This run uses the ASAP7 PDK with modified .lib files. The gates' delay, capacitance and power values were changed, so the results differ from those of the original ASAP7. The other PDK files (.lef, .gds, wire RC) are unchanged.

$ cat src/rtl/ifmd_window_reader_if.sv
// Bundle between the window reader, the IFMD RAM read port and the MAC-array window consumer.
// master = window reader, slave = RAM read port plus consumer.
interface ifmd_window_reader_if;
    logic        ifmd_read;
    logic [5:0]  ifmd_read_addr;
    logic [7:0]  ifmd_data;
    logic        win_valid;
    logic        win_ready;
    logic [71:0] win_pix;
    logic [2:0]  win_row;
    logic [2:0]  win_col;

    modport master (
        output ifmd_read, ifmd_read_addr, win_valid, win_pix, win_row, win_col,
        input  ifmd_data, win_ready
    );

    modport slave (
        input  ifmd_read, ifmd_read_addr, win_valid, win_pix, win_row, win_col,
        output ifmd_data, win_ready
    );
endinterface

$ cat src/rtl/ifmd_window_reader.sv
// Walks a row-major IMG_H x IMG_W feature map, fetching each 3x3 stride-1 window tap by tap
// from the IFMD RAM and presenting the assembled window over a valid/ready handshake.
module ifmd_window_reader #(
    parameter int IMG_W = 8,
    parameter int IMG_H = 8
) (
    input  logic                  clk,
    input  logic                  rst_n,
    input  logic                  start,
    output logic                  busy,
    output logic                  done,
    ifmd_window_reader_if.master  bus
);

    typedef enum logic [1:0] {
        IDLE  = 2'd0,
        FETCH = 2'd1,
        LAST  = 2'd2,
        OUT   = 2'd3
    } state_t;

    localparam logic [2:0] ROW_LAST = 3'(IMG_H - 3);
    localparam logic [2:0] COL_LAST = 3'(IMG_W - 3);
    localparam logic [6:0] W7       = 7'(IMG_W);

    state_t      state;
    state_t      state_nxt;
    logic [3:0]  k;
    logic [3:0]  k_nxt;
    logic [2:0]  row;
    logic [2:0]  row_nxt;
    logic [2:0]  col;
    logic [2:0]  col_nxt;
    logic        read;
    logic        read_nxt;
    logic [5:0]  addr;
    logic [5:0]  addr_nxt;
    logic        done_nxt;
    logic        valid;
    logic        cap;
    logic [3:0]  cap_tap;
    logic [71:0] pix;

    // Address of tap t of the window whose top-left pixel is (r, c); computed in 7 bits.
    function automatic logic [5:0] tap_addr(input logic [2:0] r, input logic [2:0] c,
                                            input logic [3:0] t);
        logic [3:0] krc;
        logic [6:0] a;
        case (t)
            4'd0:    krc = 4'b00_00;
            4'd1:    krc = 4'b00_01;
            4'd2:    krc = 4'b00_10;
            4'd3:    krc = 4'b01_00;
            4'd4:    krc = 4'b01_01;
            4'd5:    krc = 4'b01_10;
            4'd6:    krc = 4'b10_00;
            4'd7:    krc = 4'b10_01;
            4'd8:    krc = 4'b10_10;
            default: krc = 4'b00_00;
        endcase
        a = ({4'd0, r} + {5'd0, krc[3:2]}) * W7 + {4'd0, c} + {5'd0, krc[1:0]};
        return a[5:0];
    endfunction

    // Next-state, raster position and next read request.
    always_comb begin
        state_nxt = state;
        k_nxt     = k;
        row_nxt   = row;
        col_nxt   = col;
        read_nxt  = 1'b0;
        addr_nxt  = addr;
        done_nxt  = 1'b0;
        case (state)
            IDLE: begin
                if (start) begin
                    state_nxt = FETCH;
                    k_nxt     = 4'd0;
                    row_nxt   = 3'd0;
                    col_nxt   = 3'd0;
                    read_nxt  = 1'b1;
                    addr_nxt  = tap_addr(3'd0, 3'd0, 4'd0);
                end else begin
                    state_nxt = IDLE;
                end
            end
            FETCH: begin
                if (k == 4'd8) begin
                    state_nxt = LAST;
                end else begin
                    k_nxt    = k + 4'd1;
                    read_nxt = 1'b1;
                    addr_nxt = tap_addr(row, col, k + 4'd1);
                end
            end
            LAST: begin
                state_nxt = OUT;
            end
            OUT: begin
                if (!bus.win_ready) begin
                    state_nxt = OUT;
                end else if ((row == ROW_LAST) && (col == COL_LAST)) begin
                    state_nxt = IDLE;
                    done_nxt  = 1'b1;
                    k_nxt     = 4'd0;
                end else begin
                    // Raster advance: column fastest, wrap to the next row.
                    if (col == COL_LAST) begin
                        col_nxt = 3'd0;
                        row_nxt = row + 3'd1;
                    end else begin
                        col_nxt = col + 3'd1;
                    end
                    state_nxt = FETCH;
                    k_nxt     = 4'd0;
                    read_nxt  = 1'b1;
                    addr_nxt  = tap_addr(row_nxt, col_nxt, 4'd0);
                end
            end
            default: begin
                state_nxt = IDLE;
            end
        endcase
    end

    // Control state and registered handshake/status outputs.
    always_ff @(posedge clk) begin
        if (!rst_n) begin
            state <= IDLE;
            k     <= 4'd0;
            row   <= 3'd0;
            col   <= 3'd0;
            read  <= 1'b0;
            addr  <= 6'd0;
            busy  <= 1'b0;
            done  <= 1'b0;
            valid <= 1'b0;
        end else begin
            state <= state_nxt;
            k     <= k_nxt;
            row   <= row_nxt;
            col   <= col_nxt;
            read  <= read_nxt;
            addr  <= addr_nxt;
            busy  <= (state_nxt != IDLE);
            done  <= done_nxt;
            valid <= (state_nxt == OUT);
        end
    end

    // RAM data lags its read by one cycle, so the tap index is delayed to match.
    always_ff @(posedge clk) begin
        if (!rst_n) begin
            cap     <= 1'b0;
            cap_tap <= 4'd0;
            pix     <= 72'd0;
        end else begin
            cap     <= read;
            cap_tap <= k;
            if (cap) begin
                pix[{cap_tap, 3'b000} +: 8] <= bus.ifmd_data;
            end
        end
    end

    assign bus.ifmd_read      = read;
    assign bus.ifmd_read_addr = addr;
    assign bus.win_valid      = valid;
    assign bus.win_pix        = pix;
    assign bus.win_row        = row;
    assign bus.win_col        = col;

endmodule

$ cat src/flat_wrapper.sv
// flat-port wrapper written by rule: the top's interface ports become plain ports
module ifmd_window_reader_flat 
#(
    parameter int IMG_W = 8,
    parameter int IMG_H = 8
)
  (clk, rst_n, start, busy, done, bus_ifmd_read, bus_ifmd_read_addr, bus_win_valid, bus_win_pix, bus_win_row, bus_win_col, bus_ifmd_data, bus_win_ready);
  ifmd_window_reader_if bus_i ();
  input  logic clk;
  input  logic rst_n;
  input  logic start;
  output logic busy;
  output logic done;
  output wire logic [$bits(bus_i.ifmd_read)-1:0] bus_ifmd_read;
  output wire logic [$bits(bus_i.ifmd_read_addr)-1:0] bus_ifmd_read_addr;
  output wire logic [$bits(bus_i.win_valid)-1:0] bus_win_valid;
  output wire logic [$bits(bus_i.win_pix)-1:0] bus_win_pix;
  output wire logic [$bits(bus_i.win_row)-1:0] bus_win_row;
  output wire logic [$bits(bus_i.win_col)-1:0] bus_win_col;
  input wire logic [$bits(bus_i.ifmd_data)-1:0] bus_ifmd_data;
  input wire logic [$bits(bus_i.win_ready)-1:0] bus_win_ready;
  assign bus_ifmd_read = bus_i.ifmd_read;
  assign bus_ifmd_read_addr = bus_i.ifmd_read_addr;
  assign bus_win_valid = bus_i.win_valid;
  assign bus_win_pix = bus_i.win_pix;
  assign bus_win_row = bus_i.win_row;
  assign bus_win_col = bus_i.win_col;
  assign bus_i.ifmd_data = bus_ifmd_data;
  assign bus_i.win_ready = bus_win_ready;
  ifmd_window_reader #(.IMG_W(IMG_W), .IMG_H(IMG_H)) u_core (.clk(clk), .rst_n(rst_n), .start(start), .busy(busy), .done(done), .bus(bus_i));
endmodule
$ cat config.mk
export PLATFORM = asap7
export DESIGN_NAME = ifmd_window_reader_flat
export DESIGN_NICKNAME = d
export VERILOG_FILES = /design/src/rtl/ifmd_window_reader_if.sv /design/src/rtl/ifmd_window_reader.sv /design/src/flat_wrapper.sv
export SDC_FILE = /design/constraint.sdc
export NUM_CORES = 1
export LEC_CHECK = 0
export BC_NLDM_LIB_FILES = /design/modified/asap7sc7p5t_AO_RVT_FF_nldm_211120.lib /design/modified/asap7sc7p5t_INVBUF_RVT_FF_nldm_220122.lib /design/modified/asap7sc7p5t_OA_RVT_FF_nldm_211120.lib /design/modified/asap7sc7p5t_SIMPLE_RVT_FF_nldm_211120.lib /design/modified/asap7sc7p5t_SEQ_RVT_FF_nldm_220123.lib
export BUFFER_PORTS_ARGS = -buffer_cell BUFx4_ASAP7_75t_R
export CAP_MARGIN = 20
export CORE_ASPECT_RATIO = 0.6
export CORE_MARGIN = 0.5
export CORE_UTILIZATION = 45
export CORNER = BC
export CTS_CLUSTER_DIAMETER = 10
export CTS_CLUSTER_SIZE = 28
export DETAILED_ROUTE_END_ITERATION = 16
export GPL_TIMING_DRIVEN = 0
export HOLD_SLACK_MARGIN = 8.0
export PLACE_DENSITY = 0.68
export REMOVE_ABC_BUFFERS = 1
export SYNTH_ARGS = -nofsm -noshare
export SYNTH_HDL_FRONTEND = slang
export SYNTH_SLANG_ARGS = --single-unit
$ cat constraint.sdc
# times in ps, capacitances in fF
create_clock -name clk -period 400 [get_ports clk]
set_input_delay 20 -clock clk [delete_from_list [all_inputs] [get_ports clk]]
set_output_delay 20 -clock clk [all_outputs]
set_load 0.5 [all_outputs]
$ cat asap7_excerpts/config.mk
# Excerpt of asap7/config.mk
# The design's config.mk overrides what is set with ?=.
export DONT_USE_CELLS          = *x1p*_ASAP7* *xp*_ASAP7*
export DONT_USE_CELLS          += SDF* ICG*
export IO_PLACER_H             ?= M4
export IO_PLACER_V             ?= M5
export MIN_ROUTING_LAYER       ?= M2
export MIN_CLK_ROUTING_LAYER   ?= M4
export MAX_ROUTING_LAYER       ?= M7
$ cat asap7_excerpts/tech.lef
# Excerpt of asap7/lef/asap7_tech_1x_201209.lef
LAYER M2
  TYPE ROUTING ;
  DIRECTION HORIZONTAL ;
  WIDTH 0.018 ;
  PITCH 0.045 0.036 ;
END M2
LAYER M3
  TYPE ROUTING ;
  DIRECTION VERTICAL ;
  PITCH 0.036 ;
  WIDTH 0.018 ;
END M3
LAYER M4
  TYPE ROUTING ;
  DIRECTION HORIZONTAL ;
  PITCH 0.048 ;
  WIDTH 0.024 ;
END M4
LAYER M5
  TYPE ROUTING ;
  DIRECTION VERTICAL ;
  PITCH 0.048 ;
  WIDTH 0.024 ;
END M5
LAYER M6
  TYPE ROUTING ;
  DIRECTION HORIZONTAL ;
  PITCH 0.064 ;
  WIDTH 0.032 ;
END M6
LAYER M7
  TYPE ROUTING ;
  DIRECTION VERTICAL ;
  PITCH 0.064 ;
  WIDTH 0.032 ;
  TYPE ROUTING ;
  DIRECTION VERTICAL ;
END M7
# Excerpt of asap7/lef/asap7sc7p5t_28_R_1x_220121a.lef
SITE asap7sc7p5t
  CLASS CORE ;
  SIZE 0.054 BY 0.270 ;
END asap7sc7p5t
$ cat asap7_excerpts/setRC.tcl
# Excerpt of asap7/setRC.tcl
# kohm/um and fF/um, for estimates until the routed wires are extracted.
set_layer_rc -layer M2 -resistance 4.62311E-02 -capacitance 1.84542E-01
set_layer_rc -layer M3 -resistance 3.63251E-02 -capacitance 1.53955E-01
set_layer_rc -layer M4 -resistance 2.03083E-02 -capacitance 1.89434E-01
set_layer_rc -layer M5 -resistance 1.93005E-02 -capacitance 1.71593E-01
set_layer_rc -layer M6 -resistance 1.18619E-02 -capacitance 1.76146E-01
set_layer_rc -layer M7 -resistance 1.25311E-02 -capacitance 1.47030E-01
set_wire_rc -signal -resistance 3.23151E-02 -capacitance 1.73323E-01
set_wire_rc -clock -resistance 5.13971E-02 -capacitance 1.44549E-01
$ cat asap7_excerpts/modified/cells.lib
/* modified .lib (not the original values) */
/* Excerpt of the modified library that the flow read. Cells: for some kinds of gate, the type with
   the most total area after synthesis (run 1). Some cells of the worst setup path after synthesis
   (run 1) are included. Delay tables are given for some arcs of that path, cut to the rows and
   columns near its slews and loads. The other tables are samples, cut to their first index points.
   Units and nominal conditions, the same in each file, are given once. Everything else is left out.
   */
/* /design/modified/asap7sc7p5t_AO_RVT_FF_nldm_211120.lib (modified) */
library (asap7sc7p5t_AO_RVT_FF_nldm_211120) {
  delay_model : table_lookup;
  capacitive_load_unit (1,ff);
  leakage_power_unit : "1pW";
  time_unit : "1ps";
  voltage_unit : "1V";
  input_threshold_pct_fall : 50;
  input_threshold_pct_rise : 50;
  nom_voltage : 0.77;
  output_threshold_pct_fall : 50;
  output_threshold_pct_rise : 50;
  slew_lower_threshold_pct_fall : 10;
  slew_lower_threshold_pct_rise : 10;
  slew_upper_threshold_pct_fall : 90;
  slew_upper_threshold_pct_rise : 90;
  lu_table_template (delay_template_7x7_x1) {
    variable_1 : input_net_transition;
    variable_2 : total_output_net_capacitance;
  }
  cell (AO21x1_ASAP7_75t_R) {
    area : 0.08748;
    leakage_power () {
      value : 68.0725;
    }
    pin (Y) {
      direction : output;
      function : "(A1 * A2) + (B)";
      timing () {
        related_pin : "A2";
        timing_sense : positive_unate;
        timing_type : combinational;
        cell_fall (delay_template_7x7_x1) {
          index_1 ("20, 40");
          index_2 ("0.72, 1.44, 2.88");
          values ( \
            "30.784, 34.643, 41.3209", \
            "37.2597, 41.2294, 47.9748" \
          );
        }
      }
    }
    pin (A1) {
      direction : input;
      capacitance : 0.508407;
      rise_capacitance : 0.508407;
      fall_capacitance : 0.50151;
    }
    pin (A2) {
      direction : input;
      capacitance : 0.520022;
      rise_capacitance : 0.520022;
      fall_capacitance : 0.519881;
    }
    pin (B) {
      direction : input;
      capacitance : 0.52026;
      rise_capacitance : 0.513991;
      fall_capacitance : 0.52026;
    }
  }
}
/* /design/modified/asap7sc7p5t_INVBUF_RVT_FF_nldm_220122.lib (modified) */
library (asap7sc7p5t_INVBUF_RVT_FF_nldm_211120) {
  lu_table_template (delay_template_7x7_x1) {
    variable_1 : input_net_transition;
    variable_2 : total_output_net_capacitance;
  }
  power_lut_template (power_template_7x7_x1) {
    variable_1 : input_transition_time;
    variable_2 : total_output_net_capacitance;
  }
  cell (BUFx2_ASAP7_75t_R) {
    area : 0.0729;
    leakage_power () {
      value : 73.9318;
    }
    pin (Y) {
      direction : output;
      function : "A";
      timing () {
        related_pin : "A";
        timing_sense : positive_unate;
        timing_type : combinational;
        cell_rise (delay_template_7x7_x1) {
          index_1 ("10, 20");
          index_2 ("2.88, 5.76");
          values ( \
            "26.3574, 32.8411", \
            "30.6523, 37.1196" \
          );
        }
      }
      internal_power () {
        related_pin : "A";
        rise_power (power_template_7x7_x1) {
          index_1 ("5, 10");
          index_2 ("1.44, 2.88, 5.76");
          values ( \
            "0.218548, 0.228521, 0.239107", \
            "0.212006, 0.220691, 0.230768" \
          );
        }
      }
    }
    pin (A) {
      direction : input;
      capacitance : 0.392389;
      rise_capacitance : 0.392389;
      fall_capacitance : 0.39216;
    }
  }
  cell (INVx1_ASAP7_75t_R) {
    area : 0.04374;
    leakage_power () {
      value : 38.4871;
    }
    pin (Y) {
      direction : output;
      function : "!A";
      timing () {
        related_pin : "A";
        timing_sense : negative_unate;
        timing_type : combinational;
        cell_fall (delay_template_7x7_x1) {
          index_1 ("10, 20, 40");
          index_2 ("1.44, 2.88");
          values ( \
            "9.84152, 14.0984", \
            "12.5986, 17.805", \
            "16.1407, 23.1809" \
          );
        }
      }
    }
    pin (A) {
      direction : input;
      capacitance : 0.581159;
      rise_capacitance : 0.581126;
      fall_capacitance : 0.581159;
    }
  }
}
/* /design/modified/asap7sc7p5t_OA_RVT_FF_nldm_211120.lib (modified) */
library (asap7sc7p5t_OA_RVT_FF_nldm_211120) {
  lu_table_template (delay_template_7x7_x1) {
    variable_1 : input_net_transition;
    variable_2 : total_output_net_capacitance;
  }
  power_lut_template (power_template_7x7_x1) {
    variable_1 : input_transition_time;
    variable_2 : total_output_net_capacitance;
  }
  cell (OA211x2_ASAP7_75t_R) {
    area : 0.11664;
    leakage_power () {
      value : 101.08;
    }
    pin (Y) {
      direction : output;
      function : "(A1 * B * C) + (A2 * B * C)";
      internal_power () {
        related_pin : "C";
        when : "(!A1 * A2 * B)";
        rise_power (power_template_7x7_x1) {
          index_1 ("5, 10");
          index_2 ("1.44, 2.88");
          values ( \
            "0.278152, 0.285423", \
            "0.275572, 0.282598" \
          );
        }
      }
    }
    pin (A1) {
      direction : input;
      capacitance : 0.438344;
      rise_capacitance : 0.434678;
      fall_capacitance : 0.438344;
    }
    pin (A2) {
      direction : input;
      capacitance : 0.462039;
      rise_capacitance : 0.461754;
      fall_capacitance : 0.462039;
    }
    pin (B) {
      direction : input;
      capacitance : 0.353984;
      rise_capacitance : 0.353984;
      fall_capacitance : 0.348536;
    }
    pin (C) {
      direction : input;
      capacitance : 0.362281;
      rise_capacitance : 0.362281;
      fall_capacitance : 0.355705;
    }
  }
  cell (OA31x2_ASAP7_75t_R) {
    area : 0.2187;
    pin (Y) {
      direction : output;
      function : "(A1 * B1) + (A2 * B1) + (A3 * B1)";
      timing () {
        related_pin : "A1";
        timing_sense : positive_unate;
        timing_type : combinational;
        cell_rise (delay_template_7x7_x1) {
          index_1 ("5, 10, 20, 40");
          index_2 ("1.44, 2.88");
          values ( \
            "23.1562, 26.2261", \
            "24.6131, 27.6939", \
            "27.8683, 30.9342", \
            "33.9451, 36.9384" \
          );
        }
      }
    }
    pin (A1) {
      direction : input;
      capacitance : 0.791256;
      rise_capacitance : 0.776572;
      fall_capacitance : 0.791256;
    }
    pin (A2) {
      direction : input;
      capacitance : 0.794744;
      rise_capacitance : 0.781856;
      fall_capacitance : 0.794744;
    }
    pin (A3) {
      direction : input;
      capacitance : 0.938539;
      rise_capacitance : 0.938539;
      fall_capacitance : 0.937251;
    }
    pin (B1) {
      direction : input;
      capacitance : 0.450493;
      rise_capacitance : 0.450493;
      fall_capacitance : 0.444398;
    }
  }
}
/* /design/modified/asap7sc7p5t_SIMPLE_RVT_FF_nldm_211120.lib (modified) */
library (asap7sc7p5t_SIMPLE_RVT_FF_nldm_250407) {
  lu_table_template (delay_template_7x7) {
    variable_1 : input_net_transition;
    variable_2 : total_output_net_capacitance;
  }
  cell (AND2x2_ASAP7_75t_R) {
    area : 0.08748;
    cell_leakage_power : 113.323;
    leakage_power () {
      value : 113.323;
    }
    pin (Y) {
      direction : output;
      function : "(A * B)";
    }
    pin (A) {
      direction : input;
      capacitance : 0.435456;
      rise_capacitance : 0.435456;
      fall_capacitance : 0.426762;
    }
    pin (B) {
      direction : input;
      capacitance : 0.444298;
      rise_capacitance : 0.443627;
      fall_capacitance : 0.444298;
    }
  }
  cell (AND4x1_ASAP7_75t_R) {
    area : 0.10206;
    pin (Y) {
      direction : output;
      function : "(A * B * C * D)";
      timing () {
        related_pin : "A";
        timing_sense : positive_unate;
        timing_type : combinational;
        cell_rise (delay_template_7x7) {
          index_1 ("40, 80");
          index_2 ("0.72, 1.44, 2.88");
          values ( \
            "32.9433, 36.5705, 42.7164", \
            "39.8268, 43.3971, 49.4197" \
          );
        }
      }
    }
    pin (A) {
      direction : input;
      capacitance : 0.506344;
      rise_capacitance : 0.505419;
      fall_capacitance : 0.506344;
    }
    pin (B) {
      direction : input;
      capacitance : 0.472671;
      rise_capacitance : 0.472671;
      fall_capacitance : 0.464553;
    }
    pin (C) {
      direction : input;
      capacitance : 0.471325;
      rise_capacitance : 0.471325;
      fall_capacitance : 0.462487;
    }
    pin (D) {
      direction : input;
      capacitance : 0.485143;
      rise_capacitance : 0.485143;
      fall_capacitance : 0.475743;
    }
  }
  cell (FAx1_ASAP7_75t_R) {
    area : 0.20412;
    cell_leakage_power : 130.887;
    leakage_power () {
      value : 130.887;
    }
    pin (CON) {
      direction : output;
      function : "(!A * !B) + (!A * !CI) + (!B * !CI)";
    }
    pin (SN) {
      direction : output;
      function : "(A * B * !CI) + (A * !B * CI) + (!A * B * CI) + (!A * !B * !CI)";
      timing () {
        related_pin : "B";
        timing_sense : non_unate;
        timing_type : combinational;
        cell_rise (delay_template_7x7) {
          index_1 ("10, 20");
          index_2 ("0.72, 1.44");
          values ( \
            "38.3823, 51.7281", \
            "42.5969, 56.0585" \
          );
        }
      }
    }
    pin (A) {
      direction : input;
      capacitance : 1.47116;
      rise_capacitance : 1.47116;
      fall_capacitance : 1.46981;
    }
    pin (B) {
      direction : input;
      capacitance : 1.61423;
      rise_capacitance : 1.61187;
      fall_capacitance : 1.61423;
    }
    pin (CI) {
      direction : input;
      capacitance : 1.18893;
      rise_capacitance : 1.18731;
      fall_capacitance : 1.18893;
    }
  }
  cell (NAND2x1_ASAP7_75t_R) {
    area : 0.08748;
    cell_leakage_power : 93.4692;
    leakage_power () {
      value : 93.4692;
    }
    pin (Y) {
      direction : output;
      function : "(!A) + (!B)";
      timing () {
        related_pin : "A";
        timing_sense : negative_unate;
        timing_type : combinational;
        cell_rise (delay_template_7x7) {
          index_1 ("5, 10, 20");
          index_2 ("0.72, 1.44");
          values ( \
            "8.60798, 10.8305", \
            "10.4273, 12.6631", \
            "13.6467, 16.3069" \
          );
        }
      }
    }
    pin (A) {
      direction : input;
      capacitance : 0.820025;
      rise_capacitance : 0.820025;
      fall_capacitance : 0.794436;
    }
    pin (B) {
      direction : input;
      capacitance : 0.821218;
      rise_capacitance : 0.819994;
      fall_capacitance : 0.821218;
    }
  }
  cell (NOR2x1_ASAP7_75t_R) {
    area : 0.08748;
    cell_leakage_power : 62.8459;
    leakage_power () {
      value : 62.8459;
    }
    pin (Y) {
      direction : output;
      function : "(!A * !B)";
      timing () {
        related_pin : "A";
        timing_sense : negative_unate;
        timing_type : combinational;
        cell_rise (delay_template_7x7) {
          index_1 ("5, 10");
          index_2 ("0.72, 1.44, 2.88");
          values ( \
            "8.10003, 10.3552, 14.766", \
            "9.55497, 11.8821, 16.315" \
          );
        }
      }
    }
    pin (A) {
      direction : input;
      capacitance : 0.849763;
      rise_capacitance : 0.821145;
      fall_capacitance : 0.849763;
    }
    pin (B) {
      direction : input;
      capacitance : 0.861268;
      rise_capacitance : 0.861268;
      fall_capacitance : 0.859739;
    }
  }
  cell (OR3x1_ASAP7_75t_R) {
    area : 0.08748;
    pin (Y) {
      direction : output;
      function : "(A) + (B) + (C)";
      timing () {
        related_pin : "C";
        timing_sense : positive_unate;
        timing_type : combinational;
        cell_fall (delay_template_7x7) {
          index_1 ("10, 20, 40");
          index_2 ("1.44, 2.88");
          values ( \
            "41.7575, 49.4222", \
            "44.8011, 52.4695", \
            "49.5448, 57.4346" \
          );
        }
      }
    }
    pin (A) {
      direction : input;
      capacitance : 0.45105;
      rise_capacitance : 0.45105;
      fall_capacitance : 0.450202;
    }
    pin (B) {
      direction : input;
      capacitance : 0.423099;
      rise_capacitance : 0.415007;
      fall_capacitance : 0.423099;
    }
    pin (C) {
      direction : input;
      capacitance : 0.445925;
      rise_capacitance : 0.436882;
      fall_capacitance : 0.445925;
    }
  }
  cell (OR4x1_ASAP7_75t_R) {
    area : 0.10206;
    cell_leakage_power : 87.4113;
    leakage_power () {
      value : 87.4113;
    }
    pin (Y) {
      direction : output;
      function : "(A) + (B) + (C) + (D)";
    }
    pin (A) {
      direction : input;
      capacitance : 0.453282;
      rise_capacitance : 0.453282;
      fall_capacitance : 0.452212;
    }
    pin (B) {
      direction : input;
      capacitance : 0.423415;
      rise_capacitance : 0.415479;
      fall_capacitance : 0.423415;
    }
    pin (C) {
      direction : input;
      capacitance : 0.42251;
      rise_capacitance : 0.41377;
      fall_capacitance : 0.42251;
    }
    pin (D) {
      direction : input;
      capacitance : 0.435006;
      rise_capacitance : 0.425502;
      fall_capacitance : 0.435006;
    }
  }
  cell (XNOR2x2_ASAP7_75t_R) {
    area : 0.16038;
    cell_leakage_power : 231.548;
    leakage_power () {
      value : 231.548;
    }
    pin (Y) {
      direction : output;
      function : "(A * B) + (!A * !B)";
      timing () {
        related_pin : "A";
        timing_sense : non_unate;
        timing_type : combinational;
        cell_rise (delay_template_7x7) {
          index_1 ("5, 10, 20");
          index_2 ("1.44, 2.88");
          values ( \
            "30.4809, 33.814", \
            "32.1793, 35.5203", \
            "35.152, 38.4887" \
          );
        }
      }
    }
    pin (A) {
      direction : input;
      capacitance : 0.790035;
      rise_capacitance : 0.785356;
      fall_capacitance : 0.790035;
    }
    pin (B) {
      direction : input;
      capacitance : 0.740468;
      rise_capacitance : 0.740468;
      fall_capacitance : 0.670298;
    }
  }
}
/* /design/modified/asap7sc7p5t_SEQ_RVT_FF_nldm_220123.lib (modified) */
library (asap7sc7p5t_SEQ_RVT_FF_nldm_220123) {
  lu_table_template (delay_template_7x7) {
    variable_1 : input_net_transition;
    variable_2 : total_output_net_capacitance;
  }
  power_lut_template (passive_power_template_7x1) {
    variable_1 : input_transition_time;
  }
  cell (DFFHQNx1_ASAP7_75t_R) {
    area : 0.2916;
    leakage_power () {
      value : 229.061;
    }
    pin (QN) {
      direction : output;
      function : "IQN";
      timing () {
        related_pin : "CLK";
        timing_sense : non_unate;
        timing_type : rising_edge;
        cell_rise (delay_template_7x7) {
          index_1 ("5, 10");
          index_2 ("0.72, 1.44, 2.88");
          values ( \
            "34.7675, 38.1988, 43.8089", \
            "36.3876, 39.7779, 45.3944" \
          );
        }
      }
    }
    pin (CLK) {
      direction : input;
      capacitance : 0.407168;
      rise_capacitance : 0.40361;
      fall_capacitance : 0.407168;
      internal_power () {
        when : "(!D * !QN)";
        fall_power (passive_power_template_7x1) {
          index_1 ("5, 10, 20");
          values ( \
            "0.927021, 0.919538, 0.912879" \
          );
        }
      }
    }
    pin (D) {
      direction : input;
      capacitance : 0.484653;
      rise_capacitance : 0.484653;
      fall_capacitance : 0.48302;
    }
    ff (IQN,IQNN) {
      clocked_on : "CLK";
      next_state : "!D";
    }
  }
}
(results with the modified .lib)
# Cells and area after synthesis (run 1), for the excerpt's cell types
synth_cell_usage:
  columns: ["cell", "count", "area_um2"]
  rows:
  - ["DFFHQNx1", 99, 28.868]
  - ["OA211x2", 81, 9.448]
  - ["BUFx2", 115, 8.384]
  - ["NAND2x1", 77, 6.736]
  - ["INVx1", 101, 4.418]
  - ["AO21x1", 30, 2.624]
  - ["AND2x2", 23, 2.012]
  - ["XNOR2x2", 6, 0.962]
  - ["OR4x1", 8, 0.816]
  - ["OR3x1", 9, 0.787]
  - ["FAx1", 2, 0.408]
  - ["AND4x1", 3, 0.306]
  - ["OA31x2", 1, 0.219]
  - ["NOR2x1", 2, 0.175]
  - ["types not in the excerpt (16)", 51, 5.497]
  - ["total", 608, 71.661]

# Worst setup path after synthesis (run 1), arc by arc
# OpenSTA, ideal clock, no wires.
synth_launch:
  path_kind: "flip-flop to flip-flop"
  launch_clock_arrival_ps: 0.0
synth_arcs:
  columns: ["cell", "arc", "edge_in_out", "input_slew_ps", "fanout", "load_cap_fF", "arc_delay_ps", "t_out_ps"]
  rows:
  - ["DFFHQNx1", "CLK->QN", "rise->rise", 0.0, 1, 0.39, 31.6, 31.6]
  - ["BUFx2", "A->Y", "rise->rise", 10.7, 8, 4.10, 29.4, 61.0]
  - ["INVx1", "A->Y", "rise->fall", 24.1, 6, 2.68, 18.1, 79.1]
  - ["OR3x1", "C->Y", "fall->fall", 22.7, 2, 1.50, 45.7, 124.8]
  - ["AO21x1", "A2->Y", "fall->fall", 22.7, 1, 0.39, 29.9, 154.7]
  - ["BUFx2", "A->Y", "fall->fall", 10.6, 5, 3.68, 29.2, 184.0]
  - ["FAx1", "B->SN", "fall->rise", 19.5, 2, 1.18, 50.9, 234.9]
  - ["AND4x1", "A->Y", "rise->rise", 53.2, 2, 1.52, 39.2, 274.1]
  - ["AND3x1", "B->Y", "rise->rise", 19.8, 1, 0.78, 24.5, 298.6]
  - ["OA31x2", "A1->Y", "rise->rise", 12.0, 1, 0.48, 23.2, 321.8]
synth_capture:
  arrival_time_ps: 321.8
  required_ps: 384.4
  path_slack_ps: 62.6

(results with the modified .lib)
==> impl_results.md, run 1 <==
- Status: completed
- Worst slew margin: 0.373
- Overall power: between 0.7 and 0.8 mW
- Clock Power Share: 0.257
- Worst Tran Pin Value: 201 ps
- Synth cell types: 30
- Max Slew Vio Count: 0
- Comb pwr share: 0.081
- Syn Std Cell Area: 71.7 µm²
- CTS H-Tree Depth: 3
- Max incr delay on CP: 65 ps
- Post-synthesis xor/xnor area fraction: 0.0201
- Postcts setup bufs: 0
- Pwr dens: 9410 nW/µm²
- Total gr overflow: 0
- Internal power: 0.594 mW
- Crit path max fanout: 6
- Adder-cell share of the synthesized area: 0.00570
- Syn Inst Count: 608
- Height of the chip: between 10 and 15 µm
- Chip Width: between 15 and 20 µm
- Number of routed nets with antenna violations: 0
- Yosys reg bits: 99
- Clock slew at reported path FFs: 30 ps
- Share of the cycle needed by the critical path after routing: 0.856
- DR vias: 4841
- Nets: 630
- Crit path launch type: register
- Stages on worst setup path: 7
- Post-CTS sizing: 0
- WP data arrival: between 400 and 500 ps
- Total CTS buffers: 9
- First-pass GRT wire length: 2170 µm
- Diode count: 0
- Worst min-delay path class: in2reg
- Row cnt: 36
- Fmax: 2.92 GHz
- Area Overhead vs Synth: 8.54%
- Setup CP Type: reg2reg
- Main combinational cell family by area after synthesis: compound AO/OA/AOI/OAI gates
- Sequential group share of total power: 0.662
- Synth warn: 1
- Root Driver: BUFx4
- Clock latency on the worst-skew pair: 76 ps
- Switch Pwr: 0.138 mW
- IO Pins: 100
- Leakage: 61.0 nW
- Sw frac: 0.189
- Syn_area_per_cell: 0.118 µm²
- Wirelength per Cell: around 2.0 µm
- DRC viols: 0
- PortBufs: 99
- TritonCTS clock tree: done
- Initial core utilization: 0.455
- Number of fill cells in the layout: between 800 and 900
- RSZ-0062 raised after global routing: no
- 1st-iter DRT viols: 186
- Pre-antenna DRT Iters: 4
- Complex-gate fraction of the synthesized area: 0.198
- Tmin final: 342 ps
- Vias in the first global route: around 4500
- Share of layout cells above drive strength 1: 0.415
- Skew final: 4.47 ps
- CP endpoint kind: register
- Largest net degree at the start of global routing: between 100 and 150
- Total Neg Setup Slack: 0 ps
- Ys flop type: DFFHQNx1
- Die area: 186 µm²
- Area of the multi-input gates: 29.2 µm²
- Sequential Area: a little under 30 µm²
- Core Area: about 160 µm²
- Hold Vio Cnt, Final: 0
- Seq/Total Area, Yosys: 0.403
- RD Place Congestion: 0.553
- Crit path required time: 468 ps
- Worst-case clock buffer depth: 2
- Simple-Gate Fraction of Synth Area: 0.184
- Worst path slowest cell: FAx1
- GR Util All Layers: 0.0926
- Final WL: 1370 µm
- Vias per cell: 6.99
- FF-to-FF path depth: 7
- HPWL after DPL: 933 µm
- Peak supply drop: 3.59 mV
- WP buf/inv: 1
- Asr flop ratio synth: 0
- Delay-heaviest family, CP: simple AND/OR/NAND/NOR gates
- Final setup violation count: 0
- CTS sink cnt: 99
- MaxCap Viol Count: 0
- Min-Delay Path Depth: 4
- Crit-path cells: INVx1, OR3x1, AO21x1, FAx1, AND4x1, AND3x1, OA31x2
## power by group through the flow
stage / logic (mW) / clock network [mW] / registers, mW
after global routing: 0.0623 / 0.200 / 0.485
after CTS: 0.0592 / 0.191 / 0.484
after floorplan: 0.0337 / 0 / 0.502
after detailed placement: 0.0551 / 0 / 0.503
after global placement: 0.0547 / 0 / 0.503
final: 0.0592 / 0.188 / 0.484
## cells in the mapped netlist (all sizes together) (4+ instances only)
cell type | instances | share of area
BUF | 121 | 0.13
INV | 102 | 0.062
DFFHQN | 99 | 0.40
OA211 | 81 | 0.13
NAND2 | 77 | 0.094
AO21 | 31 | 0.038
AND2 | 23 | 0.028
AND3 | 18 | 0.022
OR3 | 9 | 0.011
OR4 | 8 | 0.011
OA21 | 7 | 0.010
XNOR2 | 6 | 0.013
AOI21 | 4 | 0.0065
## flip-flops by register name (all words and copies together) (netlist names)
signal,count
u_core.bus.win_valid,1
u_core.cap,1
u_core.bus.ifmd_read_addr,6
u_core.bus.ifmd_read,1
u_core.cap_tap,4
u_core.busy,1
u_core.bus.win_pix,72
u_core.bus.win_row,3
u_core.done,1
u_core.k,4
u_core.bus.win_col,3
u_core.state,2
## placed cells by master (no fill, tap or decap), types with 2 or more instances in the layout
master / count
OA211x2: 81
AOI21x1: 4
BUFx2: 19
INVx1: 101
BUFx4f: 2
INVx5: 2
AO32x1: 3
AND4x1: 3
NOR2x1: 2
XNOR2x2: 6
OR4x1: 8
BUFx4: 109
FAx1: 2
XOR2x2: 3
DFFHQNx1: 99
OA21x2: 7
AND3x1: 18
OR3x1: 9
AND5x1: 2
AND2x2: 23
AO21x1: 30
NAND2x1: 77
## worst min-delay path, stage by stage
cell and delay, ps:
BUFx2 16, BUFx4 29, AND2x2 25, AND3x1 17
## through the flow
stage	worst slack (ps)	instances	utilization	hold WS (ps)	area (µm²)
floorplan	80.6	487	-	20.7	62.6
finish	57.7	693	0.494	17.4	77.8
global placement	64.5	658	0.475	52.8	74.8
detailed placement	59.5	658	0.475	52.6	74.8
global route	41.3	693	0.494	12.5	77.8
CTS	60.7	693	0.494	13.4	77.8
## layer usage
layer,wire (µm),share of wire,global-route usage
M2,611,0.45,0.250
M3,565,0.41,0.151
M4,155,0.11,0.0292
M5,36,0.026,0.0255
M6,0,0,0
M7,0,0,0
## logic make-up (layout without fill, tap and decap cells)
family                   after synthesis  after routing
buffers and inverters                223            236
AND/OR/NAND/NOR                      146            146
AO/OA/AOI/OAI                        129            129
flip-flops                            99             99
XOR/XNOR                               9              9
adder cells (fa/ha/maj)                2              2
## area by class of cell
class / instances / share of cell area
Multi-Input combinational cell: 286 / 0.376
Sequential cell: 99 / 0.371
Timing Repair Buffer: 118 / 0.148
Inverter: 102 / 0.0575
Tap cell: 72 / 0.0270
Clock buffer: 12 / 0.0161
Clock inverter: 4 / 0.00469
## path summary, 6_finish.rpt
path / startpoint / end / slack, ps
max: u_core.k[3] / u_core.bus.ifmd_read_addr[5] / 58
min: bus_win_ready / u_core.done / 17
max reg2reg: u_core.k[3] / u_core.bus.ifmd_read_addr[5] / 58
min reg2reg: u_core.bus.ifmd_read / u_core.cap / 51
## timing repair
item,in CTS,in global routing
hold buffers,19,0
hold endpoints to repair,68,0
setup endpoints to repair,0,0
Note: power is estimated with default switching activity, not from simulation.
==> run 2: changes to the inputs <==
--- a/config.mk
+++ b/config.mk
@@ -7,5 +7,5 @@
 export LEC_CHECK = 0
+export ABC_AREA = 1
 export BC_NLDM_LIB_FILES = /design/modified/asap7sc7p5t_AO_RVT_FF_nldm_211120.lib /design/modified/asap7sc7p5t_INVBUF_RVT_FF_nldm_220122.lib /design/modified/asap7sc7p5t_OA_RVT_FF_nldm_211120.lib /design/modified/asap7sc7p5t_SIMPLE_RVT_FF_nldm_211120.lib /design/modified/asap7sc7p5t_SEQ_RVT_FF_nldm_220123.lib
 export BUFFER_PORTS_ARGS = -buffer_cell BUFx4_ASAP7_75t_R
-export CAP_MARGIN = 20
 export CORE_ASPECT_RATIO = 0.6
==> constraint.sdc (replaced) <==
# times in ps, capacitances in fF
create_clock -name clk -period 400 [get_ports clk]
set_input_delay 0 -clock clk [delete_from_list [all_inputs] [get_ports clk]]
set_output_delay 0 -clock clk [all_outputs]
set_load 0.5 [all_outputs]
(results with the modified .lib)
==> run 2 against run 1 <==
Final cell count is 8.8% higher. Fmax grew 7.0%. Sequential share of layout area shrank 1.8 points. Combinational power is 38% higher. Utilization grew 1.1 points. Wire length fell by 2.8%. Highest routed layer unchanged. Sequential power is 2% higher. Worst setup slack better by 22 ps. Sequential cell count unchanged. Power grew 2.5%. Global-route usage shrank 0.82 points.
==> impl_results.md, run 2 <==
- Crit path max fanout: 9 (+3)
- Number of flip-flops in the largest register: 72 (unchanged)
- Postcts setup bufs: 0 (unchanged)
- MaxCap Viol Count: 0 (unchanged)
- IO Pins: 100 (unchanged)
- Die area: 195 µm² (+4.8%)
- WP buf/inv: 1 (unchanged)
- CTS sink cnt: 99 (unchanged)
- Total gr overflow: 0 (unchanged)
- Share of layout cells above drive strength 1: 0.394 (-0.0210)
- Most frequent cells in the layout: INVx1, NAND2x1, BUFx4, DFFHQNx1, OA211x2
- Post-synth top area share: 0.383 (-0.0199)
- Number of routed nets with antenna violations: 0 (unchanged)
- Hold Vio Cnt, Final: 0 (unchanged)
- PortBufs: 99 (unchanged)
- Clock latency on the worst-skew pair: 76 ps (about the same)
- Post-synthesis xor/xnor area fraction: 0.0108 (-0.00931)
- Crit path required time: 466 ps (about the same)
- Skew final: 3.78 ps (-0.688 ps)
- Commonest non-fill, non-tap cell in the layout: INVx1
- Status: completed
- Largest area contributor in the netlist: DFFHQNx1
- Setup CP Type: reg2reg
- Vias in the first global route: 4615 (+3.1%)
- RSZ-0062 raised after global routing: no
- Worst hold slack: 22.8 ps (+5.42 ps)
- Final WL: 1330 µm (-2.8%)
- Synth warn: 1 (unchanged)
- Pre-antenna DRT Iters: 2 (-2)
- Pwr dens: 9180 nW/µm² (-2.4%)
- Largest net degree at the start of global routing: 85 (-16%)
- Final setup violation count: 0 (unchanged)
- Chip Width: 17.7 µm (+2.4%)
- Root Driver: BUFx4
- Worst-case clock buffer depth: 2 (unchanged)
- Crit path launch type: register
- Diode count: 0 (unchanged)
- DR vias: 4892 (+1.1%)
- DRT M2 WL: 609 µm (-0.33%)
- Most used cell, CP: NAND2x1
- Share of the cycle needed by the critical path after routing: 0.800 (-0.0559)
- Height of the chip: 11.0 µm (+2.3%)
- Seq/Total Area, Yosys: 0.383 (-0.0199)
- Worst min-delay path class: in2reg
- Clock slew at reported path FFs: 32 ps (+3 ps)
- Max Slew Vio Count: 0 (unchanged)
- Row cnt: 36 (unchanged)
- Total CTS buffers: 9 (unchanged)
- Post-synth top cells: INVx1, NAND2x1, DFFHQNx1, OA211x2, BUFx2
- Finished Cell Area: 81.7 µm² (+5.0%)
- CP endpoint kind: register
- Tmin final: 320 ps (-22.4 ps)
- Final cell count without fillers: 754 (+8.8%)
- DRC viols: 0 (unchanged)
- WP data arrival: 386 ps (-24 ps)
- Worst slew margin: 0.492 (+0.119)
- Initial core utilization: 0.466 (+0.0113)
- R2R Setup Slk: 80 ps (+22 ps)
- 1st-iter DRT viols: 134 (-28%)
- Wirelength per Cell: 1.77 µm (-11%)
- Syn Std Cell Area: 75.4 µm² (+5.2%)
- Placed instance count: 702 (+6.7%)
- Yosys reg bits: 99 (unchanged)
- Total Neg Setup Slack: 0 ps (unchanged)
- TritonCTS clock tree: done
- Asr flop ratio synth: 0 (unchanged)
- Delay-heaviest family, CP: simple AND/OR/NAND/NOR gates
- First-pass GRT wire length: 2160 µm (-0.32%)
- Number of fill cells in the layout: 837 (+0.24%)
- Synth area leaders: DFFHQNx1, NAND2x1, OA211x2
- GR Util All Layers: 0.0844 (-0.00819)
- Adder-cell share of the synthesized area: 0.00541 (-0.000282)
- Top-count cell post-synth: INVx1
- Leakage: 65.0 nW (+6.5%)
- Peak supply drop: 3.94 mV (+9.7%)
- CTS H-Tree Depth: 3 (unchanged)
- Fmax: 3.13 GHz (+7.0%)
- Max incr delay on CP: 67 ps (+2 ps)
- Worst Tran Pin Value: 163 ps (-38.0 ps)
- Worst path slowest cell: DFFHQNx1
- Ys flop type: DFFHQNx1
- Syn_area_per_cell: 0.117 µm² (-0.52%)
- Synth cell types: 35 (+17%)
- Core Area: 162 µm² (+2.7%)
- Crit-path cells: XOR2x2, NAND2x1, AND3x1, AND2x2, FAx1, NOR2x1, INVx1, NAND2x1, AO21x1, NAND2x1, OA211x2
- Vias per cell: 6.49 (-7.1%)
- HPWL after DPL: 971 µm (+4.0%)
- Main combinational cell family by area after synthesis: buffers and inverters
- Complex-gate fraction of the synthesized area: 0.169 (-0.0292)
- Simple-Gate Fraction of Synth Area: 0.210 (+0.0265)
- RD Place Congestion: 0.536 (-3.1%)
- Nets: 692 (+9.8%)
- Area Overhead vs Synth: 8.35%
- Syn Inst Count: 643 (+5.8%)
- M4 WL: 110 µm (-29%)
- M3 wire len: 573 µm (+1.4%)
- Placed Area: 77.6 µm² (+3.7%)
## run 2: final timing paths
kind / startpoint / end / cells past startpoint
min: bus_ifmd_data[2] / u_core.bus.win_pix[66] / 5
min reg2reg: u_core.bus.ifmd_read / u_core.cap / 1
max reg2reg: u_core.k[0] / u_core.bus.ifmd_read_addr[2] / 11
max: u_core.k[0] / u_core.bus.ifmd_read_addr[2] / 11
## run 2: final cells by class
cell class | count | area [µm²] | area share
sequential | 99 | 28.9 | 0.353
clock inverter | 6 | 0.496 | 0.00607
clock buffer | 9 | 0.919 | 0.0112
tap | 72 | 2.10 | 0.0257
multi-input combinational | 287 | 29.8 | 0.365
timing repair buffer | 136 | 12.8 | 0.157
inverter | 145 | 6.68 | 0.0817
## run 2: kinds of logic (layout without fill, tap and decap cells)
logic type,after synthesis,in the layout
AO/OA/AOI/OAI,112,112
XOR/XNOR,5,5
adder cells (fa/ha/maj),2,2
buffers and inverters,257,296
flip-flops,99,99
AND/OR/NAND/NOR,168,168
## run 2: metrics by stage
step / utilization / setup WS, ps / total power, mW
2_1_floorplan: - / 105 / 0.560
3_3_place_gp: 0.480 / 86.7 / 0.586
3_5_place_dp: 0.480 / 84.2 / 0.587
4_1_cts: 0.505 / 82.3 / 0.753
5_1_grt: 0.505 / 65.9 / 0.769
6_report: 0.505 / 80.0 / 0.750
## run 2: report_power, final
| group | leakage, nW | switching (mW) | internal (mW) | total [mW] |
|---|---|---|---|---|
| Combinational | 39.3 | 0.0374 | 0.0440 | 0.0815 |
| Clock | 1.01 | 0.111 | 0.0650 | 0.176 |
| Sequential | 24.7 | 0.00716 | 0.485 | 0.493 |
## run 2: tightest hold or removal path: cells and delay by family
kind | cells | cell delay (ps)
buf+inv | 4 | 89
compound gates | 1 | 25
## run 2: metal layers
metal	part of all wire	GRT usage	vias to the layer above
M7	0	0	-
M6	0	0	0
M1	-	-	1972
M2	0.46	0.218	2602
M3	0.43	0.145	255
M4	0.083	0.0318	63
M5	0.029	0.0218	0
## run 2: what timing repair did
item                                    4_1_cts  5_1_grt
resized for setup                             0        0
endpoints found under the setup margin        0        0
endpoints found under the hold margin        87        1
hold buffers                                 36        1
==> run 3: changes to the inputs <==
- clock period: 400 -> 330 ps (I/O delays scaled with it)
(results with the modified .lib)
==> run 3 against run 2 <==
Register-to-register slack got worse by 62 ps. Via count rose by 0.35%. Largest power group unchanged. Cell area barely moved. Die area did not move. Wire length rose by 0.15%. Critical path depth did not move. Largest cell class unchanged. Sequential power rose by 21%. Clock-buffer cell count did not move. Clock power rose by 21%.
==> impl_results.md, run 3 (synthesis results as in run 2) <==
- Clock latency on the worst-skew pair: 76 ps (about the same)
- Worst slew margin: 0.475 (-0.0168)
- Crit path launch type: register
- DR vias: 4909 (+0.35%)
- Initial core utilization: 0.466 (unchanged)
- M4 WL: 111 µm (+0.91%)
- Largest net degree at the start of global routing: 85 (unchanged)
- DRC viols: 0 (unchanged)
- CTS H-Tree Depth: 3 (unchanged)
- CTS sink cnt: 99 (unchanged)
- WP data arrival: 378 ps (-9 ps)
- Number of routed nets with antenna violations: 0 (unchanged)
- Leakage: 65.1 nW (+0.20%)
- Final worst setup slack: 18.3 ps (-61.7 ps)
- DRT M2 WL: 602 µm (-1.1%)
- Worst Tran Pin Value: 168 ps (+5.36 ps)
- Share of the cycle needed by the critical path after routing: 0.944 (+0.145)
- Skew final: 3.78 ps (-0.00164 ps)
- CP endpoint kind: register
- Clock slew at reported path FFs: 32 ps (about the same)
- Worst-case clock buffer depth: 2 (unchanged)
- Die area: 195 µm² (unchanged)
- Total gr overflow: 0 (unchanged)
- Total Neg Setup Slack: 0 ps (unchanged)
- Crit path required time: 396 ps (-70 ps)
- Crit-path cells: XOR2x2, NAND2x1, AND3x1, AND2x2, FAx1, NOR2x1, INVx1, NAND2x1, AO21x1, NAND2x1, OA211x2
- RSZ-0062 raised after global routing: no
- Area Overhead vs Synth: 8.39% (about the same)
- Max incr delay on CP: 63 ps (-4 ps)
- Worst min-delay path class: in2reg
- Row cnt: 36 (unchanged)
- Number of fill cells in the layout: 840 (+0.36%)
- Setup CP Type: reg2reg
- Number of flip-flops in the largest register: 72 (unchanged)
- Sw frac: 0.207 (-0.000353)
- Sequential group share of total power: 0.657 (about the same)
- Hold Vio Cnt, Final: 0 (unchanged)
- Vias in the first global route: 4615 (unchanged)
- Total CTS buffers: 9 (unchanged)
- PortBufs: 99 (unchanged)
- Most frequent cells in the layout: INVx1, NAND2x1, BUFx4, DFFHQNx1, OA211x2
- Height of the chip: 11.0 µm (unchanged)
- Internal power: 0.721 mW (+21%)
- Share of layout cells above drive strength 1: 0.397 (+0.00293)
- Final WL: 1330 µm (+0.15%)
- HPWL after DPL: 971 µm (unchanged)
- IO Pins: 100 (unchanged)
- GR Util All Layers: 0.0844 (unchanged)
- Switch Pwr: 0.188 mW (+21%)
- Pwr dens: 11100 nW/µm² (+21%)
- Chip Width: 17.7 µm (unchanged)
- Fmax: 3.21 GHz (+2.7%)
- MaxCap Viol Count: 0 (unchanged)
- Post-Place Worst Slack: 14.2 ps (-70.0 ps)
- First-pass GRT wire length: 2160 µm (unchanged)
- Vias per cell: 6.51 (+0.35%)
- Peak supply drop: 4.75 mV (+21%)
- Most used cell, CP: NAND2x1
- Overall power: 0.909 mW (+21%)
- Commonest non-fill, non-tap cell in the layout: INVx1
- Tmin final: 312 ps (-8.29 ps)
- RD Place Congestion: 0.536 (unchanged)
- Max Slew Vio Count: 0 (unchanged)
- Diode count: 0 (unchanged)
- Core Area: 162 µm² (unchanged)
- Crit path max fanout: 9 (unchanged)
- Clock Power Share: 0.234 (about the same)
- Pre-antenna DRT Iters: 4 (+2)
- Root Driver: BUFx4
- Nets: 692 (unchanged)
- M3 wire len: 579 µm (+1.0%)
- Final setup violation count: 0 (unchanged)
- Worst path slowest cell: DFFHQNx2
- Wirelength per Cell: 1.77 µm (+0.15%)
- Status: completed
- Comb pwr share: 0.109 (about the same)
- 1st-iter DRT viols: 110 (-18%)
- TritonCTS clock tree: done
run 3: final timing paths:
check	from	to	slack (ps)	cells after the start
worst max-delay path	u_core.k[0]	u_core.bus.ifmd_read_addr[2]	18	11
worst min-delay path	bus_ifmd_data[2]	u_core.bus.win_pix[66]	23	5
worst max register to register	u_core.k[0]	u_core.bus.ifmd_read_addr[2]	18	11
worst min register to register	u_core.bus.ifmd_read	u_core.cap	41	1
run 3: final cells by class:
cell class	instances	area (µm²)	share of cell area
clock buffers	9	0.919	0.0112
multi-input cells	287	29.8	0.365
repair buffers	136	12.8	0.157
flip-flops and latches	99	28.9	0.354
clock inverters	6	0.496	0.00607
well taps	72	2.10	0.0257
inverters	145	6.68	0.0817
run 3: per-layer routing:
layer | part of all wire | vias to the layer above | GRT usage
M5 | 0.030 | 0 | 0.0218
M3 | 0.43 | 255 | 0.145
M7 | 0 | - | 0
M2 | 0.45 | 2617 | 0.218
M4 | 0.083 | 65 | 0.0318
M6 | 0 | 0 | 0
M1 | - | 1972 | -
run 3: through the flow:
| step | std cells | instance area (µm²) | util | hold slack (ps) |
|---|---|---|---|---|
| 2_1_floorplan | 531 | 65.4 | - | -0.380 |
| 3_3_place_gp | 702 | 77.6 | 0.480 | 41.3 |
| 3_5_place_dp | 702 | 77.6 | 0.480 | 40.8 |
| 4_1_cts | 753 | 81.6 | 0.505 | 8.67 |
| 5_1_grt | 754 | 81.7 | 0.506 | 19.0 |
| 6_report | 754 | 81.7 | 0.506 | 23.0 |
run 3: power by group through the flow:
| stage | clock network [mW] | registers, mW | logic (mW) |
|---|---|---|---|
| 2_1_floorplan | 0 | 0.619 | 0.0608 |
| 3_3_place_gp | 0 | 0.620 | 0.0912 |
| 3_5_place_dp | 0 | 0.620 | 0.0920 |
| 4_1_cts | 0.217 | 0.597 | 0.0988 |
| 5_1_grt | 0.230 | 0.598 | 0.104 |
| 6_report | 0.213 | 0.597 | 0.0988 |
run 3: worst max-delay path: cells and delay by family (launching register included):
| family | cells | cell delay [ps] |
|---|---|---|
| flops | 1 | 63 |
| buf+inv | 1 | 19 |
| simple gates | 6 | 91 |
| xor+xnor | 1 | 46 |
| fa+ha+maj | 1 | 28 |
| compound gates | 2 | 53 |
run 3: what timing repair did:
action | 4_1_cts | 5_1_grt
hold buffers | 36 | 1
setup buffers | 0 | 0
resized for setup | 0 | 2
hold endpoints to repair | 87 | 1
endpoints found under the setup margin | 0 | 1
